**config.mk**
```make
export PLATFORM = ihp-sg13g2
export DESIGN_NAME = pc_unit
export DESIGN_NICKNAME = d
export VERILOG_FILES = /design/src/rtl/pc_unit.sv
export SDC_FILE = /design/constraint.sdc
export NUM_CORES = 1
export LEC_CHECK = 0
export ABC_AREA = 0
export BUFFER_PORTS_ARGS = -buffer_cell sg13g2_buf_2
export CAP_MARGIN = 0
export CORE_UTILIZATION = 59
export CTS_CLUSTER_SIZE = 7
export DETAILED_ROUTE_END_ITERATION = 12
export HOLD_SLACK_MARGIN = 0.05
export PLACE_DENSITY = 0.89
export REMOVE_ABC_BUFFERS = 1
export SLEW_MARGIN = 5
export SYNTH_ARGS = -nofsm -noshare
export SYNTH_HDL_FRONTEND = slang
export SYNTH_SLANG_ARGS = --single-unit
```
**constraint.sdc**
```tcl
create_clock -name clock -period 9.1 [get_ports clock]
set_clock_uncertainty 0.15 [all_clocks]
set_input_delay 0.91 -clock clock [delete_from_list [all_inputs] [get_ports clock]]
set_output_delay 0.91 -clock clock [all_outputs]
set_load 0.005 [all_outputs]
```
**src/rtl/pc_unit.sv**
```systemverilog
// Program-counter / next-address stage: holds the PC, runs the fetch handshake
// with instruction memory and presents the latched instruction to decode.
module pc_unit #(
    parameter logic [31:0] RESET_ADDR = 32'h0000_0000
) (
    input  logic        clock,
    input  logic        reset,
    input  logic [31:0] endereco_deslocado,
    input  logic        branch,
    input  logic        zero,
    input  logic        jump,
    input  logic [25:0] jump_target,
    input  logic        jr,
    input  logic [31:0] reg_addr,
    input  logic        stall,
    input  logic        fetch_ack,
    input  logic [31:0] instr_in,
    output logic [31:0] pc_out,
    output logic [31:0] pc_mais_4,
    output logic        fetch_req,
    output logic [31:0] instr_out,
    output logic        instr_valid,
    output logic        misaligned
);

    typedef enum logic [1:0] {
        RESET_ST = 2'd0,
        FETCH    = 2'd1,
        EXEC     = 2'd2
    } state_t;

    state_t      state_reg, state_next;
    logic [31:0] pc_reg;
    logic [31:0] instr_reg;
    logic        misaligned_reg;
    logic [31:0] next_pc;
    logic        load_instr;
    logic        load_pc;

    assign pc_mais_4 = pc_reg + 32'd4;

    // jr > jump > taken branch > sequential
    always_comb begin
        next_pc = pc_mais_4;
        if (jr)
            next_pc = reg_addr;
        else if (jump)
            next_pc = {pc_mais_4[31:28], jump_target, 2'b00};
        else if (branch && zero)
            next_pc = pc_mais_4 + endereco_deslocado;
    end

    always_comb begin
        state_next = state_reg;
        load_instr = 1'b0;
        load_pc    = 1'b0;
        case (state_reg)
            RESET_ST: state_next = FETCH;
            FETCH: begin
                if (fetch_ack && !stall) begin
                    state_next = EXEC;
                    load_instr = 1'b1;
                end
            end
            EXEC: begin
                if (!stall) begin
                    state_next = FETCH;
                    load_pc    = 1'b1;
                end
            end
            default: state_next = RESET_ST;
        endcase
    end

    always_ff @(posedge clock) begin
        if (!reset) begin
            state_reg      <= RESET_ST;
            pc_reg         <= RESET_ADDR;
            instr_reg      <= 32'd0;
            misaligned_reg <= 1'b0;
        end else begin
            state_reg <= state_next;
            if (load_instr)
                instr_reg <= instr_in;
            if (load_pc)
                pc_reg <= next_pc;
            // Misaligned targets are still taken; the flag just records it.
            if (load_pc && (next_pc[1:0] != 2'b00))
                misaligned_reg <= 1'b1;
        end
    end

    assign pc_out      = pc_reg;
    assign instr_out   = instr_reg;
    assign fetch_req   = (state_reg == FETCH);
    assign instr_valid = (state_reg == EXEC);
    assign misaligned  = misaligned_reg;

endmodule

```
After elaboration in Yosys (flattened, before gate mapping)
Index checks and enable logic that the tools add are counted.
Widths: inputs -> output; s select.
{"block": "word_totals", "reg_bits": 67, "latchBits": 0, "ramBits": 0, "rom_bits": 0, "input_bits": 130, "out_inout_bits": 99, "n_memories": 0}
{"block": "op_classes", "n_addsub": 2, "multipliers": 0, "div": 0, "order_cmp": 0, "eq_ne": 4, "shifts": 0, "muxes": 10, "n_bitwise": 0, "reduce_logical": 7}
{"cell": "$mux 32", "n": 3}
{"cell": "$add 32x3->32 const B", "n": 1}
{"cell": "$add 32x32->32", "n": 1}
{"cell": "$pmux 2 s3", "n": 1}
{"cell": "$mux 1", "n": 4}
{"cell": "$mux 2", "n": 2}
{"cell": "$logic_and 1x1->1", "n": 3}
{"cell": "$eq 2x1->1 const B", "n": 1}
{"cell": "$eq 2x2->1 const B", "n": 1}
{"cell": "$logic_not 2->1", "n": 1}
{"cell": "$ne 2x1->1 const B", "n": 1}
{"cell": "$ne 2x2->1 const B", "n": 1}
{"cell": "$reduce_and 2->1", "n": 1}
{"cell": "$reduce_bool 2->1", "n": 1}
{"cell": "$logic_not 1->1", "n": 1}

Logic depth before layout (Yosys ltp)
Gate-level depths: netlist (run 1).
{"block": "logic_depth", "word_depth": 7, "depth_mapped": 23}

Worst setup path before layout (run 1)
Ideal clock, no wire load.
{"block": "synth_timing", "path_kind": "input port to flip-flop", "startpoint": "input endereco_deslocado[5]", "endpoint": "register pc_reg[31], in the netlist pc_out[31]", "setup_ps": 139, "arrival_ps": 3119, "path_slack_ps": 5692, "stages": 20, "path_buffers": 3, "path_cell_list": "buf_1 -> xor2_1 -> mux2_1 -> a221oi_1 -> nand4_1 -> a21o_1 -> a21oi_1 -> o21ai_1 -> nand3_1 -> buf_2 -> a221oi_1 -> a221oi_1 -> buf_2 -> o21ai_1 -> a21oi_1 -> o21ai_1 -> a21oi_1 -> xor2_1 -> mux2_1 -> nor4_1"}
{"block": "synth_between", "elab_chain_cells": 4}
{"item": "start: declaration", "line": "8", "text": "input logic [31:0] endereco_deslocado,"}
{"item": "$add 32x32->32", "line": "50", "text": "next_pc = pc_mais_4 + endereco_deslocado;"}
{"item": "$mux 32", "line": "49", "text": "else if (branch && zero)"}
{"item": "$mux 32", "line": "47", "text": "else if (jump)"}
{"item": "$mux 32", "line": "45", "text": "if (jr)"}
{"item": "end signal: assignment", "line": "86", "text": "pc_reg <= next_pc;"}
{"item": "end: declaration", "line": "33", "text": "logic [31:0] pc_reg;"}
Every way passes these cells.
A chain may end at the register's enable or synchronous reset.

Final worst setup path (run 1)
{"block": "layout_timing", "startpoint": "register pc_reg[5], in the netlist pc_out[5]", "endpoint": "register pc_reg[31], in the netlist pc_out[31]"}
{"block": "layout_between", "elab_chain_cells": 5}
{"item": "$add 32x3->32 (*)", "line": "40", "text": "assign pc_mais_4 = pc_reg + 32'd4;"}
{"item": "$add 32x32->32", "line": "50"}
{"item": "$mux 32", "line": "49"}
{"item": "$mux 32 (*)", "line": "47"}
{"item": "$mux 32 (*)", "line": "45"}
Every way passes the cells marked *; elsewhere a longest branch is shown, timed or not.

==> results_dict.tcl, run 1 <==
set metrics [dict create \
    htree_num_levels 4 \
    clockRootBuffer "sg13g2_buf_8" \
    fanout_violations 1 \
    post-route-period-util_pct 41.91 \
    crit_path_max_incr_delay_ns 0.41 \
    floorplan.rows 37 \
    first_global_vias 7285 \
    fin_setup_tns_ns 0 \
    drc 0 \
    sequential_to_total_area_share_from_yosys_stat_pct 27.27 \
    synthesis.area_per_instance_um2 12.27 \
    cts_made_buffers 17 \
    routabilityCongestion 0.5929 \
    critical_path.max_fanout 6 \
    cts_hold_buf 0 \
    yosys.area.top_type "sg13g2_dfrbpq_1" \
    grt_start_max_net_pins 17 \
    cp_cell_sequence "nand4_1, or3_1, nor4_2, xor2_1, nor2_2, or2_1, a221oi_1, and2_1, a221oi_1, a221oi_1, o21ai_1, a21oi_1, o21ai_1, a21oi_1, xor2_1, mux2_1, nor4_1" \
    grt_total_usage_pct 12.76 \
    nWellTaps 0 \
    detail-route-antenna-nets 0 \
    initial_core_util_pct 60.38 \
    design.portCount 229 \
    power.share.clock_pct 42.9 \
    syn-instance-count 981 \
    critPathArrivalTime_ns 3.81 \
    postSynthRegisterBits 67 \
    max_cap_violations 0 \
    setup_violations 0 \
    p_sw_mw 0.1675 \
    max_freq_mhz 262.2 \
    cts.repair.resized 0 \
    clk_pin_slew_ns 0.03 \
    outcome "finished, violations left" \
    fp.dieH_um 177.8 \
    grt-ovfl-total 0 \
    post_route_cells_drive_above_1_share_pct 19.83 \
    initial_antenna_violation_count 0 \
    setup.worst_path.class "reg -> reg" \
    clock_sinks 67 \
    areaGrowthSynthToFinish_pct 25.79 \
    detail_route.vias_per_cell 5.786 \
    yosys.area.top_type_share_pct 27.27 \
    timing.critical_path.to_type "flip-flop" \
    wl_per_cell_um 23.91 \
    maxSlewViolCount 0 \
    critPathMostFrequentCell "sg13g2_a221oi_1" \
    max-vdd-ir-drop_mv 3.900 \
    detailedRoute.firstIterationViolations 519 \
    floorplan.core_area_um2 19940 \
    clk-insertion-delay-late_ns 0.29 \
    drt-total-wl_um 30750 \
    layout.nets 1405 \
    power-per-cell-area_nw_per_um2 58.51 \
    final_cells 1286 \
    timing.final.crit_period_ns 3.813 \
    finalHoldViolations 0 \
    dieWidth_um 177.8 \
    p_sw_share_pct 18.90 \
    initial_drt_pass_iterations 4 \
    critPathBufInv 0 \
    port-buffer-count 228 \
    internal_power_mw 0.7182 \
    slew-limit-headroom_pct 81.54 \
    power.combinational.fraction_pct 11.0 \
    post-place-cells 1256 \
    yosys_warn_count 1 \
    fin_area_um2 15140 \
    synth.area.top_cells "sg13g2_dfrbpq_1 (27%), sg13g2_nand2_1 (9.2%), sg13g2_a21oi_1 (9.0%)" \
    postCtsSetupBuffers 0 \
    finish.utilization_pct 75.95 \
    failed_checks "max-fanout violations" \
    syn-cell-area_um2 12040 \
    timing.critical_path.slowest_stage_cell "sg13g2_nand4_1" \
    share_seq_of_total_power_pct 46.2 \
    grt_pass1_wl_um 47080 \
    hpwl_detailed_um 25150 \
    dr_total_vias 7441 \
    grt_setup_unrepaired "false" \
    post_synth_num_cell_types 34 \
    cp_top_family "simple AND/OR/NAND/NOR gates" \
    placed_area_um2 14320 \
    hold_path.class "reg -> reg" \
    tritoncts "built" \
    n_diodes 0 \
    dieArea_um2 31630 \
    cts_buffer_depth 2 \
    worst_pin_slew_ns 0.4630 \
    crit_path_start_kind "flip-flop" \
    cp.required_ns 9.10 \
    power_leakage_nw 392.3 \
]
[final cells by class]
class / instances / area, um2
Clock inverter: 13 / 70.76
Timing Repair Buffer: 304 / 2620
Fill cell: 951 / 4795
Inverter: 57 / 310.3
Tie cell: 67 / 486.3
Clock buffer: 17 / 749.3
Sequential cell: 67 / 3282
Multi-Input combinational cell: 761 / 7624
[cell usage after synthesis]
library cell,n
sg13g2_and4_1,8
sg13g2_buf_4,6
sg13g2_nand2_1,152
sg13g2_dfrbpq_1,67
sg13g2_nor3_1,21
sg13g2_and2_1,14
sg13g2_nor4_1,12
sg13g2_o21ai_1,74
sg13g2_or4_1,1
sg13g2_a21oi_1,119
sg13g2_nor2_1,69
sg13g2_or2_1,9
sg13g2_nand2_2,1
sg13g2_nor2_2,2
sg13g2_and3_1,6
sg13g2_nand3b_1,6
sg13g2_nor2b_1,7
sg13g2_xor2_1,15
sg13g2_a22oi_1,15
sg13g2_tiehi,1
sg13g2_xnor2_1,74
sg13g2_buf_1,76
sg13g2_nor4_2,4
sg13g2_a221oi_1,17
sg13g2_nand2b_1,41
sg13g2_buf_8,4
sg13g2_a21o_1,15
sg13g2_nand3_1,30
sg13g2_mux2_1,25
sg13g2_buf_2,9
sg13g2_nand4_1,18
sg13g2_or3_1,3
sg13g2_inv_1,57
sg13g2_nor3_2,3
[kinds of logic after synthesis]
| logic type | after synthesis | synth area share [%] |
|---|---|---|
| flip-flops | 67 | 27.27 |
| AND/OR/NAND/NOR | 407 | 29.30 |
| AO/OA/AOI/OAI | 240 | 19.53 |
| other | 1 | 0.06029 |
| XOR/XNOR | 89 | 10.73 |
| buffers and inverters | 152 | 9.345 |
| multiplexers | 25 | 3.768 |
[tightest hold or removal path, stage by stage (launching register included)]
cell and delay (ns):
sg13g2_dfrbpq_1 0.17, sg13g2_nand2b_1 0.04, sg13g2_a21oi_1 0.05
[final timing paths]
kind	startpoint	end	slack, ns	depth (start not counted)
hold / removal	instr_out[4]	instr_out[4]	0.15	2
setup / recovery	pc_out[5]	pc_out[31]	5.29	17
hold reg to reg	instr_out[4]	instr_out[4]	0.15	2
setup reg to reg	pc_out[5]	pc_out[31]	5.29	17
[layer usage]
metal | vias to the layer above | part of all wire [%] | GRT usage (%) | wire [um]
Metal2 | 3263 | 50 | 31.80 | 15230
Metal4 | 2 | 4.7 | 0.05711 | 1445
Metal5 | - | 0.098 | 0 | 30
Metal3 | 294 | 46 | 20.37 | 14050
Metal1 | 3882 | - | - | -
[cell usage in the layout (no fill, tap or decap), types with 25 or more instances in the layout]
cell type	Yosys	routed
sg13g2_nand2_1	152	152
sg13g2_a21oi_1	119	119
sg13g2_inv_1	57	70
sg13g2_o21ai_1	74	74
sg13g2_dfrbpq_1	67	67
sg13g2_mux2_1	25	25
sg13g2_tiehi	1	67
sg13g2_buf_1	76	76
sg13g2_xnor2_1	74	74
sg13g2_buf_2	9	228
sg13g2_nor2_1	69	69
sg13g2_nand2b_1	41	41
sg13g2_nand3_1	30	30
[power groups by stage]
stage / Combinational (mW) / Sequential (mW) / Clock (mW)
after floorplan: 0.0486 / 0.413 / 0
after global routing: 0.107 / 0.409 / 0.399
after CTS: 0.0958 / 0.409 / 0.386
final: 0.0970 / 0.409 / 0.380
after detailed placement: 0.0950 / 0.413 / 0
after global placement: 0.0931 / 0.412 / 0
[through the flow]
stage               worst slack, ns  hold slack (ns)  total power, mW
CTS                           5.332           0.1564           0.8907
global placement              5.300           0.1431           0.5056
global route                  5.021           0.1673           0.9155
floorplan                     5.428           0.1415           0.4613
detailed placement            5.212           0.1478           0.5076
finish                        5.287           0.1538           0.8860
(Power assumes the default switching activity.)
==> run 2: changes to the inputs <==
--- a/config.mk
+++ b/config.mk
@@ -8,11 +8,11 @@
 export ABC_AREA = 0
 export BUFFER_PORTS_ARGS = -buffer_cell sg13g2_buf_2
 export CAP_MARGIN = 0
-export CORE_UTILIZATION = 59
+export CORE_UTILIZATION = 55
 export CTS_CLUSTER_SIZE = 7
 export DETAILED_ROUTE_END_ITERATION = 12
 export HOLD_SLACK_MARGIN = 0.05
-export PLACE_DENSITY = 0.89
+export PLACE_DENSITY = 0.84
 export REMOVE_ABC_BUFFERS = 1
 export SLEW_MARGIN = 5
 export SYNTH_ARGS = -nofsm -noshare
==> constraint.sdc (replaced) <==
create_clock -name clock -period 3.9 [get_ports clock]
set_clock_uncertainty 0.15 [all_clocks]
set_input_delay 0.39 -clock clock [delete_from_list [all_inputs] [get_ports clock]]
set_output_delay 0.39 -clock clock [all_outputs]
set_load 0.005 [all_outputs]
==> run 2 against run 1 <==
  * Fmax up 7.0%
  * Non-clock buffer count down 1
  * Largest power group unchanged
  * Hold slack worse by 0.038 ns
  * The flow still finishes with violations (max-fanout violations)
  * Cell area unchanged
  * Critical endpoint unchanged
  * Largest cell class unchanged
  * Sequential power up 130%
  * Highest routed layer is now Metal4
  * Core utilization down 4.4 points
==> results_dict.tcl, run 2 (synthesized netlist as in run 1, its figures left out) <==
set metrics [dict create \
    n_diodes 0 \
    post_route_cells_drive_above_1_share_pct 19.92 \
    power_leakage_nw 456.4 \
    grt_start_max_net_pins 17 \
    outcome "finished, violations left" \
    power.total_mw 2.072 \
    cts_buffer_depth 2 \
    final_common_cell "sg13g2_buf_2" \
    grt_setup_unrepaired "false" \
    initial_antenna_violation_count 0 \
    dr_total_vias 7506 \
    htree_num_levels 4 \
    max_cap_violations 0 \
    critPathArrivalTime_ns 3.56 \
    first_global_vias 7512 \
    layout.cells.most_common_list "sg13g2_buf_2 (228), sg13g2_nand2_1 (152), sg13g2_a21oi_1 (119)" \
    clock_sinks 67 \
    initial_core_util_pct 56.87 \
    power-per-cell-area_nw_per_um2 136.8 \
    cts_hold_buf 0 \
    fin_setup_tns_ns 0 \
    crit_path_start_kind "flip-flop" \
    drc 0 \
    clockRootBuffer "sg13g2_buf_8" \
    timing.final.crit_period_ns 3.565 \
    nWellTaps 0 \
    cts_made_buffers 17 \
    port-buffer-count 228 \
    fp.dieH_um 182.9 \
    post-route-period-util_pct 91.40 \
    clk-insertion-delay-late_ns 0.29 \
    floorplan.core_area_um2 21170 \
    detailedRoute.firstIterationViolations 703 \
    setup.worst_path.class "reg -> reg" \
    hpwl_detailed_um 25490 \
    wl_per_cell_um 24.34 \
    areaGrowthSynthToFinish_pct 25.79 \
    layout.nets 1404 \
    maxSlewViolCount 0 \
    initial_drt_pass_iterations 5 \
    failed_checks "max-fanout violations" \
    dieWidth_um 182.9 \
    setup_violations 0 \
    max-vdd-ir-drop_mv 7.171 \
    max_freq_mhz 280.5 \
    slew-limit-headroom_pct 79.83 \
    grt-ovfl-total 0 \
    detail-route-antenna-nets 0 \
    routabilityCongestion 0.5875 \
    tritoncts "built" \
    dieArea_um2 33470 \
    worst_pin_slew_ns 0.5057 \
    drt-total-wl_um 31280 \
    hold_path.class "in -> reg" \
    grt_pass1_wl_um 48520 \
    floorplan.rows 38 \
    cp.required_ns 3.90 \
    fanout_violations 1 \
    finalHoldViolations 0 \
    critical_path.max_fanout 8 \
    timing.critical_path.to_type "flip-flop" \
    grt_total_usage_pct 12.32 \
    detail_route.vias_per_cell 5.841 \
    clk_pin_slew_ns 0.03 \
    design.portCount 229 \
]
run 2: cell types whose count changed in the layout (fill, tap and decap cells not counted):
cell          before  now
sg13g2_buf_4       0    1
sg13g2_buf_1      76   74
run 2: layout make-up:
| cell class | instances | area, um2 |
|---|---|---|
| inverter | 57 | 310.3 |
| tie | 67 | 486.3 |
| fill | 1094 | 6024 |
| clock inverter | 13 | 70.76 |
| multi-input combinational | 761 | 7624 |
| timing repair buffer | 303 | 2620 |
| sequential | 67 | 3282 |
| clock buffer | 17 | 749.3 |
run 2: metrics by stage:
stage	util (%)	hold slack (ns)	setup WS [ns]	area, um2	instances
floorplan	-	0.1415	0.2278	11700	952
global placement	67.50	0.1430	0.5294	14290	1251
detailed placement	67.50	0.1468	0.3636	14290	1251
CTS	71.37	0.08555	0.3381	15110	1281
global route	71.54	0.09353	0.02804	15140	1285
finish	71.54	0.1160	0.3353	15140	1285
run 2: worst paths after layout:
check / startpoint / endpoint / slack [ns] / cells past startpoint
setup / recovery: pc_out[5] / pc_out[31] / 0.34 / 17
hold / removal: instr_in[19] / instr_out[19] / 0.12 / 3
setup reg to reg: pc_out[5] / pc_out[31] / 0.34 / 17
hold reg to reg: instr_out[21] / instr_out[21] / 0.15 / 2
run 2: per-layer routing:
| metal | share of wire [%] | track usage (%) | wire length [um] | up-vias |
|---|---|---|---|---|
| Metal5 | 0 | 0 | 0 | - |
| Metal4 | 4.9 | 0.4837 | 1531 | 0 |
| Metal3 | 46 | 20.02 | 14360 | 258 |
| Metal2 | 49 | 29.85 | 15390 | 3367 |
| Metal1 | - | - | - | 3881 |
run 2: critical path, stage by stage, from the launching register on:
cell             delay (ns)
sg13g2_dfrbpq_1        0.25
sg13g2_nand4_1         0.21
sg13g2_buf_1           0.21
sg13g2_nor3_1          0.45
sg13g2_a21oi_1         0.16
sg13g2_a22oi_1         0.09
sg13g2_nand4_1         0.19
sg13g2_o21ai_1         0.17
sg13g2_nand4_1         0.26
sg13g2_a221oi_1        0.20
sg13g2_a221oi_1        0.20
sg13g2_o21ai_1         0.17
sg13g2_a21oi_1         0.12
sg13g2_o21ai_1         0.10
sg13g2_a21oi_1         0.09
sg13g2_xor2_1          0.09
sg13g2_mux2_1          0.17
sg13g2_nor4_1          0.13
run 2: power by group:
group | total [mW] | internal [mW] | switching, mW
clock network | 0.892 | 0.623 | 0.269
logic | 0.225 | 0.104 | 0.121
registers | 0.955 | 0.948 | 0.00682
total | 2.07 | 1.67 | 0.396
run 2: repair_timing:
action / in CTS / in global routing
endpoints found under the setup margin: 0 / 1
endpoints found under the hold margin: 0 / 0
setup buffers: 0 / 4
gates resized for setup: 0 / 0
==> run 3: changes to the inputs <==
==> constraint.sdc (replaced) <==
create_clock -name clock -period 3.9 [get_ports clock]
set_clock_uncertainty 0.15 [all_clocks]
set_input_delay 0.78 -clock clock [delete_from_list [all_inputs] [get_ports clock]]
set_output_delay 0.78 -clock clock [all_outputs]
set_load 0.005 [all_outputs]
==> run 3 against run 2 <==
  * The flow still finishes with violations (max-fanout violations)
  * Critical path depth is 1 higher
  * Core utilization about the same
  * Clock power barely moved
  * Non-clock buffer count unchanged
  * Hold slack gained 0.034 ns
  * Register-to-register slack better by 0.05 ns
  * Worst setup slack improved by 0.051 ns
  * Critical endpoint unchanged
  * Highest routed layer is now Metal5
==> results_dict.tcl, run 3 (synthesized netlist as in run 1, its figures left out) <==
set metrics [dict create \
    fin_setup_tns_ns 0 \
    htree_num_levels 4 \
    clockRootBuffer "sg13g2_buf_8" \
    timing.final.crit_period_ns 3.514 \
    cts_hold_buf 0 \
    outcome "finished, violations left" \
    grt-ovfl-total 0 \
    routed-wl-metal4_um 1279 \
    detailedRoute.firstIterationViolations 504 \
    slew-limit-headroom_pct 81.16 \
    hpwl_detailed_um 25450 \
    setup_ws_post_layout_ns 0.3858 \
    drt-total-wl_um 31130 \
    initial_drt_pass_iterations 5 \
    power-per-cell-area_nw_per_um2 136.7 \
    n_diodes 0 \
    clk_pin_slew_ns 0.03 \
    cts_made_buffers 17 \
    floorplan.rows 38 \
    timing.critical_path.to_type "flip-flop" \
    port-buffer-count 228 \
    clk-insertion-delay-late_ns 0.29 \
    initial_antenna_violation_count 0 \
    fp.dieH_um 182.9 \
    grt_total_usage_pct 12.38 \
    power_leakage_nw 455.5 \
    setup.worst_path.class "reg -> reg" \
    failed_checks "max-fanout violations" \
    critical_path.max_fanout 8 \
    final_common_cell "sg13g2_buf_2" \
    crit_path_start_kind "flip-flop" \
    layout.cells.most_common_list "sg13g2_buf_2 (228), sg13g2_nand2_1 (152), sg13g2_a21oi_1 (119)" \
    post-route-period-util_pct 90.11 \
    detail-route-antenna-nets 0 \
    layout.nets 1404 \
    post_route_cells_drive_above_1_share_pct 19.84 \
    detail_route.vias_per_cell 5.738 \
    dieWidth_um 182.9 \
    maxSlewViolCount 0 \
    floorplan.core_area_um2 21170 \
    grt_start_max_net_pins 17 \
    dieArea_um2 33470 \
    worst_pin_slew_ns 0.4725 \
    routabilityCongestion 0.5900 \
    drc 0 \
    grt_setup_unrepaired "false" \
    metal3_wirelength_um 14320 \
    cp.required_ns 3.89 \
    clock_sinks 67 \
    critPathArrivalTime_ns 3.51 \
    wl_per_cell_um 24.23 \
    setup_violations 0 \
    fanout_violations 1 \
    dr_total_vias 7373 \
    hold_path.class "reg -> reg" \
    cts_buffer_depth 2 \
    highest_layer "Metal5" \
    wl_metal2_um 15530 \
    grt_pass1_wl_um 48670 \
    finalHoldViolations 0 \
    nWellTaps 0 \
    first_global_vias 7459 \
    tritoncts "built" \
    post-place-ws_ns 0.1875 \
    initial_core_util_pct 56.87 \
    design.portCount 229 \
    max_freq_mhz 284.6 \
    areaGrowthSynthToFinish_pct 25.73 \
    max-vdd-ir-drop_mv 8.306 \
    max_cap_violations 0 \
]
run 3: cell types whose count changed in the layout (fill, tap and decap cells not counted):
cell	change
sg13g2_buf_1	+1
sg13g2_buf_4	-1
run 3: metrics by stage:
step	std cells	hold slack (ns)	util, %	power (mW)	area [um2]
2_1_floorplan	952	0.1415	-	1.076	11700
5_1_grt	1285	0.1723	71.51	2.140	15140
6_report	1285	0.1496	71.51	2.069	15140
3_5_place_dp	1254	0.1470	67.60	1.184	14310
4_1_cts	1284	0.1561	71.47	2.082	15130
3_3_place_gp	1254	0.1417	67.60	1.180	14310
run 3: final timing paths:
path	slack [ns]	from	depth (start not counted)	to
worst max-delay path	0.39	pc_out[5]	18	pc_out[31]
worst min-delay path	0.15	instr_out[5]	2	instr_out[5]
worst max register to register	0.39	pc_out[5]	18	pc_out[31]
worst min register to register	0.15	instr_out[5]	2	instr_out[5]
run 3: report_power, final:
group          internal (mW)  total [mW]  switching (mW)
Combinational          0.104       0.225           0.120
Clock                  0.623       0.890           0.267
Sequential             0.948       0.955         0.00656
Total                   1.68        2.07           0.394
run 3: per-layer routing:
| layer | GRT usage (%) | up-vias |
|---|---|---|
| Metal4 | 0.1881 | 2 |
| Metal5 | 0 | - |
| Metal2 | 30.20 | 3271 |
| Metal1 | - | 3875 |
| Metal3 | 20.21 | 225 |
run 3: cell type report:
| type | count | area [um2] |
|---|---|---|
| repair buffers | 303 | 2613 |
| clock inverters | 13 | 70.76 |
| tie cells | 67 | 486.3 |
| inverters | 57 | 310.3 |
| fillers | 1099 | 6031 |
| clock buffers | 17 | 749.3 |
| flip-flops and latches | 67 | 3282 |
| multi-input cells | 761 | 7624 |
run 3: critical path, stage by stage, from the launching register on:
cell	delay [ns]
sg13g2_dfrbpq_1	0.25
sg13g2_nand4_1	0.22
sg13g2_buf_1	0.21
sg13g2_nor3_1	0.43
sg13g2_xnor2_1	0.22
sg13g2_nor3_1	0.08
sg13g2_nor3_1	0.09
sg13g2_a21oi_1	0.09
sg13g2_o21ai_1	0.14
sg13g2_nand4_1	0.26
sg13g2_a221oi_1	0.21
sg13g2_a221oi_1	0.14
sg13g2_o21ai_1	0.14
sg13g2_a21oi_1	0.11
sg13g2_o21ai_1	0.10
sg13g2_a21oi_1	0.09
sg13g2_xor2_1	0.09
sg13g2_mux2_1	0.17
sg13g2_nor4_1	0.16
run 3: repair_timing:
action / 4_1_cts / 5_1_grt
resized for setup: 0 / 0
setup endpoints to repair: 0 / 1
setup buffers: 0 / 1
